`src/rtl/dec_drive_seq.sv`:
```
// Sequencer for the 2x4 negative-enable decoder: drives one code (single)
// or codes 0..3 (scan), holds each for a dwell time and captures the
// downstream function result per code.
module dec_drive_seq #(
  parameter int unsigned CNT_W = 8
) (
  input  logic             clk,
  input  logic             rst_n,
  input  logic             start,
  input  logic             abort,
  input  logic             mode,
  input  logic [1:0]       code_in,
  input  logic [CNT_W-1:0] dwell,
  input  logic             fb_in,
  output logic [1:0]       sel,
  output logic             en_n,
  output logic             busy,
  output logic             done,
  output logic [3:0]       result
);

  typedef enum logic [1:0] {
    ST_IDLE  = 2'd0,
    ST_DRIVE = 2'd1,
    ST_DONE  = 2'd2
  } state_e;

  state_e           state_q, state_d;
  logic [1:0]       sel_q, sel_d;
  logic             en_n_q, en_n_d;
  logic             busy_q, busy_d;
  logic             done_q, done_d;
  logic [3:0]       result_q, result_d;
  logic [CNT_W-1:0] cnt_q, cnt_d;
  logic             mode_q, mode_d;
  logic [CNT_W-1:0] dwell_eff_q, dwell_eff_d;
  logic [CNT_W-1:0] dwell_eff_in;

  // A dwell of zero is treated as a single cycle
  assign dwell_eff_in = (dwell == '0) ? CNT_W'(1) : dwell;

  // State register; async reset releases the decoder (en_n high) at once
  always_ff @(posedge clk or negedge rst_n) begin
    if (!rst_n) begin
      state_q     <= ST_IDLE;
      sel_q       <= '0;
      en_n_q      <= 1'b1;
      busy_q      <= 1'b0;
      done_q      <= 1'b0;
      result_q    <= '0;
      cnt_q       <= '0;
      mode_q      <= 1'b0;
      dwell_eff_q <= CNT_W'(1);
    end else begin
      state_q     <= state_d;
      sel_q       <= sel_d;
      en_n_q      <= en_n_d;
      busy_q      <= busy_d;
      done_q      <= done_d;
      result_q    <= result_d;
      cnt_q       <= cnt_d;
      mode_q      <= mode_d;
      dwell_eff_q <= dwell_eff_d;
    end
  end

  // Next-state and registered-output logic
  always_comb begin
    state_d     = state_q;
    sel_d       = sel_q;
    en_n_d      = en_n_q;
    busy_d      = busy_q;
    done_d      = 1'b0;
    result_d    = result_q;
    cnt_d       = cnt_q;
    mode_d      = mode_q;
    dwell_eff_d = dwell_eff_q;

    case (state_q)
      ST_IDLE: begin
        en_n_d = 1'b1;
        busy_d = 1'b0;
        if (start && !abort) begin
          mode_d      = mode;
          dwell_eff_d = dwell_eff_in;
          result_d    = '0;
          sel_d       = mode ? 2'd0 : code_in;
          cnt_d       = dwell_eff_in - CNT_W'(1);
          en_n_d      = 1'b0;
          busy_d      = 1'b1;
          state_d     = ST_DRIVE;
        end
      end
      ST_DRIVE: begin
        if (abort) begin
          // Bit for the code in progress is left unwritten
          en_n_d  = 1'b1;
          busy_d  = 1'b0;
          state_d = ST_IDLE;
        end else if (cnt_q != '0) begin
          cnt_d = cnt_q - CNT_W'(1);
        end else begin
          result_d[sel_q] = fb_in;
          if (mode_q && (sel_q != 2'd3)) begin
            sel_d = sel_q + 2'd1;
            cnt_d = dwell_eff_q - CNT_W'(1);
          end else begin
            en_n_d  = 1'b1;
            busy_d  = 1'b0;
            done_d  = 1'b1;
            state_d = ST_DONE;
          end
        end
      end
      ST_DONE: begin
        en_n_d  = 1'b1;
        busy_d  = 1'b0;
        state_d = ST_IDLE;
      end
      default: begin
        en_n_d  = 1'b1;
        busy_d  = 1'b0;
        state_d = ST_IDLE;
      end
    endcase
  end

  assign sel    = sel_q;
  assign en_n   = en_n_q;
  assign busy   = busy_q;
  assign done   = done_q;
  assign result = result_q;

endmodule

```
`config.mk`:
```
export PLATFORM = asap7
export DESIGN_NAME = dec_drive_seq
export DESIGN_NICKNAME = d
export VERILOG_FILES = /design/src/rtl/dec_drive_seq.sv
export SDC_FILE = /design/constraint.sdc
export NUM_CORES = 1
export LEC_CHECK = 0
export BUFFER_PORTS_ARGS = -buffer_cell BUFx2_ASAP7_75t_R
export CAP_MARGIN = 20
export CORE_ASPECT_RATIO = 1.25
export CORE_MARGIN = 2
export CORE_UTILIZATION = 35
export CORNER = BC
export CTS_CLUSTER_DIAMETER = 5
export DETAILED_ROUTE_END_ITERATION = 16
export GPL_ROUTABILITY_DRIVEN = 0
export PLACE_DENSITY = 0.55
export SLEW_MARGIN = 25
export SYNTH_ARGS = -nofsm -noshare
export SYNTH_HDL_FRONTEND = slang
export SYNTH_SLANG_ARGS = --single-unit
```
`constraint.sdc`:
```
# times in ps, capacitances in fF
create_clock -name clk -period 510 [get_ports clk]
set_input_delay 102 -clock clk [delete_from_list [all_inputs] [get_ports clk]]
set_output_delay 102 -clock clk [all_outputs]
set_load 2 [all_outputs]
```
=== After elaboration in Yosys (flattened, before gate mapping) ===
Index checks and enable logic that the tools add are counted.
Widths: inputs -> output; s select.

* Flip-flop bits (word level): 28
* Bits of input ports: 16
* Output and inout bits: 9
* Logic and storage cells: 76

* Add/subtract/negate cells: 4
* Magnitude comparators: 2
* Eq/ne operators: 9
* Mux-type cells: 38
* Reductions and logical operators: 14

{| class="wikitable"
|+ Operator list
! kind !! count
|-
| $mux 8 || 5
|-
| $sub 8x1->8 const B || 3
|-
| $mux 2 || 9
|-
| $pmux 8 s2 || 1
|-
| $mux 1 || 13
|-
| $mux 4 || 3
|-
| $ne 2x2->1 const B || 5
|-
| $ne 3x3->1 const B || 3
|-
| $logic_not 8->1 || 1
|-
| $pmux 2 s2 || 2
|-
| $pmux 4 s2 || 1
|-
| $reduce_and 4->1 || 2
|-
| $reduce_bool 8->1 || 1
|-
| $reduce_and 5->1 || 1
|-
| $bwmux 4 || 1
|-
| $pmux 1 s2 || 2
|-
| $reduce_and 2->1 || 2
|-
| $logic_and 1x1->1 || 3
|-
| $lt 2x3->1 const B || 1
|-
| $reduce_and 3->1 || 1
|-
| $add 2x1->2 const B || 1
|-
| $demux 1 s2 || 1
|-
| $eq 2x1->1 const B || 1
|-
| $ge 2x1->1 const B || 1
|-
| other kinds (3) || 3
|}

=== Depth between registers and ports, before layout ===
* Depth in word-level cells: 8
* Depth in mapped cells: 9
* Gate-level depth less buffers: 6

=== Worst setup path after synthesis ===
No wires, ideal clock.

* Path type: input -> register
* Start: input start
* End: register result_q[0], in the netlist result[0]
* Setup time: 14.9 ps
* Arrival: 222.2 ps
* Data required time: 495.1 ps
* Slack: 272.9 ps
* Stages on the path: 6
* Buffers on the path: 0
* Path through: INVx1 OR4x1 AO32x1 INVx1 AND3x1 AO32x1

* Word-level cells in the longest chain between the ends: 3

{| class="wikitable"
|+ RTL lines
! what !! line !! source
|-
| start, declared || 9 || <nowiki>input logic start,</nowiki>
|-
| $logic_and 1x1->1 || 83 || <nowiki>if (start && !abort) begin</nowiki>
|-
| $ne 2x2->1 (no source line) || n/a ||
|-
| $reduce_and 4->1 (no source line) || n/a ||
|-
| end signal, assigned || 60 || <nowiki>result_q <= result_d;</nowiki>
|-
| end, declared || 33 || <nowiki>logic [3:0] result_q, result_d;</nowiki>
|}

No other way between the ends.
A chain may end at the register's enable or synchronous reset.

=== Worst setup path after layout ===
* Start: register state_q[1]
* End: register result_q[3], in the netlist result[3]

* Word-level cells in the longest chain between the ends: 3
* Elaborated cells on any way between the ends: 8
* Those cells by class: eq/ne (4); mux (1); reduce/logical (3)

{| class="wikitable"
|+ RTL lines
! what !! line !! source
|-
| start, declared || 28 || <nowiki>state_e state_q, state_d;</nowiki>
|-
| start signal, assigned || 55 || <nowiki>state_q <= state_d;</nowiki>
|-
| $eq 2x1->1 or $logic_not 2->1 (tied branches) || 79 || <nowiki>case (state_q)</nowiki>
|-
| $ne 2x2->1 (no source line) or $reduce_bool 2->1 (tied branches) || n/a ||
|-
| $reduce_and 4->1 (no source line) || n/a ||
|}

Parallel ways exist; a longest one is shown, timed or not.

==> flow_summary.yaml <==
run_status:
  status: "finished clean"
place:
  io_buffer_count: 24
  place_ws_ps: 220
  dpl.hpwl_um: 432
  place_inst: 298
  placedInstanceArea_um2: 29.8
detailed_routing:
  post_drt_wl_per_cell_um: 1.87
  num_vias: 1881
  via_per_inst: 6.25
  dr.pass1.iters: 4
  wl_um: 564
  drc: 0
  drt_iter0_markers: 54
  ant_nets: 0
clocking:
  cts_tree: "built"
  cts.clk_slew.worst_paths_ps: 34
  postCtsHoldBufs: 0
  htreeDepth: 1
  cts_buffers: 3
  cts-root-buf: "BUFx2"
  cts_resized: 0
  clock_latency_ps: 38
  cts_setup_buffers: 0
  cts.path.max_buffers: 2
  cts_sinks: 28
grt:
  first_global_vias: 1800
  grtUsageTotal: 0.0439
  grt_pass1_wl_um: 906
  grt_max_degree: 29
  gr-total-overflow: 0
power_and_ir_drop:
  irDropWorstVdd_mv: 1.60
  p_int_uw: 150
  power.leakage_nw: 13.3
  p_sw_uw: 97.6
  clockPowerShare: 0.132
  switching_share: 0.394
  p_comb_frac: 0.422
  powerDensity_mw_per_mm2: 8260
  power_frac_seq: 0.447
setup_path:
  worstPathMaxFanout: 11
  critPathKind: "register to register"
  critPathCaptureType: "register"
  arrival_ps: 289
  worstPathRequired_ps: 535
  start_kind: "register"
synth:
  syn_area_um2: 25.5
  yosys_register_bits: 28
  async_flop_share: 1.00
  synthTopCellsByArea: "DFFASRHQNx1 (42%), INVx1 (5.3%), AO21x1 (5.2%)"
  ys_warn_count: 1
  syn_avg_cell_area_um2: 0.137
  synth_seq_area_share: 0.417
  synth-main-ff-cell: "DFFASRHQNx1"
  synth_top_area_frac: 0.417
  synth_cell_types: 34
  synth_cells: 186
  yosysTopAreaCell: "DFFASRHQNx1"
die:
  die_area_um2: 157
  fp.dieW_um: 11.6
  ios: 25
  core_area_um2: 69.4
  start_util: 0.367
  die_y_um: 13.5
  rows: 34
cells_and_area:
  layout.cells.non_filler: 301
  area_growth_pct: 17.9
  fin_area_um2: 30.0
  num_antenna_cells: 0
  fin_nets: 251
  drive_gt1_frac: 0.305
  final_common_cell: "INVx1"
  final_cell_mix: "INVx1 (31), DFFASRHQNx1 (28), TIEHIx1 (28)"
timing:
  slew_violations: 0
  slew_headroom: 0.704
  hold_ws_ps: 39.3
  layout_setup_ws_ps: 246
  setup_violations: 0
  setup_tns_ps: 0
  finalCriticalPeriod_ps: 264
  worstMarginPinSlew_ps: 94.8
  fin_skew_ps: 3.58
  rsz0062_at_grt: "false"
  hold_violations: 0
  period_share: 0.517
  fmax_mhz: 3790
run:
  cap_violations: 0
worst_hold_path:
  min_path_type: "register to register"
[registers in the layout, indices dropped and copies added (netlist names)]
register     cells
busy             1
cnt_q            8
done             1
dwell_eff_q      8
en_n             1
mode_q           1
result           4
sel              2
state_q          2
[area by class of cell]
| cell class | count | area (µm²) |
|---|---|---|
| repair buffers | 24 | 1.75 |
| tie cells | 28 | 1.22 |
| inverters | 34 | 1.53 |
| flip-flops and latches | 28 | 10.6 |
| multi-input cells | 116 | 12.7 |
| fillers | 397 | 39.4 |
| well taps | 68 | 1.98 |
| clock buffers | 3 | 0.219 |
[critical path, stage by stage (launching register included)]
cell	delay, ps
DFFASRHQNx1	71
INVx2	20
OR4x1	50
AO32x1	44
INVx1	18
AND3x1	25
AO32x1	19
[Yosys cell counts (2+ instances only)]
cell type,n
AND2x2,11
AND3x1,9
AND4x1,2
AND4x2,2
AND5x1,4
AO21x1,15
AO221x1,3
AO32x1,6
AOI221x1,3
BUFx2,4
BUFx3,2
DFFASRHQNx1,28
INVx1,31
INVx2,3
NAND2x1,8
NOR2x1,5
NOR3x1,2
OA211x2,3
OA21x2,10
OA22x2,6
OAI21x1,4
OR2x2,4
OR3x1,8
OR4x1,2
XNOR2x1,2
[logic make-up (layout without fill, tap and decap cells)]
kind of cell    count (synthesis)  count (layout)  synth area share
other cells                     1              28           0.00172
xor+xnor                        3               3            0.0200
flops                          28              28             0.417
simple gates                   59              59             0.227
buf+inv                        41              61            0.0830
compound gates                 54              54             0.252
[routing by layer]
| metal | GRT usage | up-vias | wire, µm |
|---|---|---|---|
| M1 | - | 718 | - |
| M2 | 0.0962 | 1060 | 215 |
| M3 | 0.0937 | 88 | 292 |
| M4 | 0.0104 | 15 | 37 |
| M5 | 0.0117 | 0 | 18 |
| M6 | 0 | 0 | 0 |
| M7 | 0 | - | 0 |
[path summary, 6_finish.rpt]
check	startpoint	end	slack, ps	depth (start not counted)
min in group asynchronous	rst_n	state_q[0]$_DFFE_PN0P_	73	1
hold / removal	en_n$_DFFE_PN1P_	en_n$_DFFE_PN1P_	39	1
setup / recovery	state_q[1]$_DFFE_PN0P_	result[3]$_DFFE_PN0P_	246	6
max in group asynchronous	rst_n	en_n$_DFFE_PN1P_	392	1
setup reg to reg	state_q[1]$_DFFE_PN0P_	result[3]$_DFFE_PN0P_	246	6
hold reg to reg	en_n$_DFFE_PN1P_	en_n$_DFFE_PN1P_	39	1
[power groups by stage]
stage / combinational [mW] / sequential, mW / clock [mW]
floorplan: 0.0938 / 0.106 / 0
global placement: 0.105 / 0.113 / 0
detailed placement: 0.105 / 0.113 / 0
CTS: 0.105 / 0.111 / 0.0334
global route: 0.110 / 0.112 / 0.0354
finish: 0.104 / 0.111 / 0.0326
[metrics by stage]
stage | power (mW) | utilization
floorplan | 0.200 | -
global placement | 0.218 | 0.429
detailed placement | 0.218 | 0.429
CTS | 0.249 | 0.433
global route | 0.258 | 0.433
finish | 0.248 | 0.433
(Power assumes the default switching activity.)
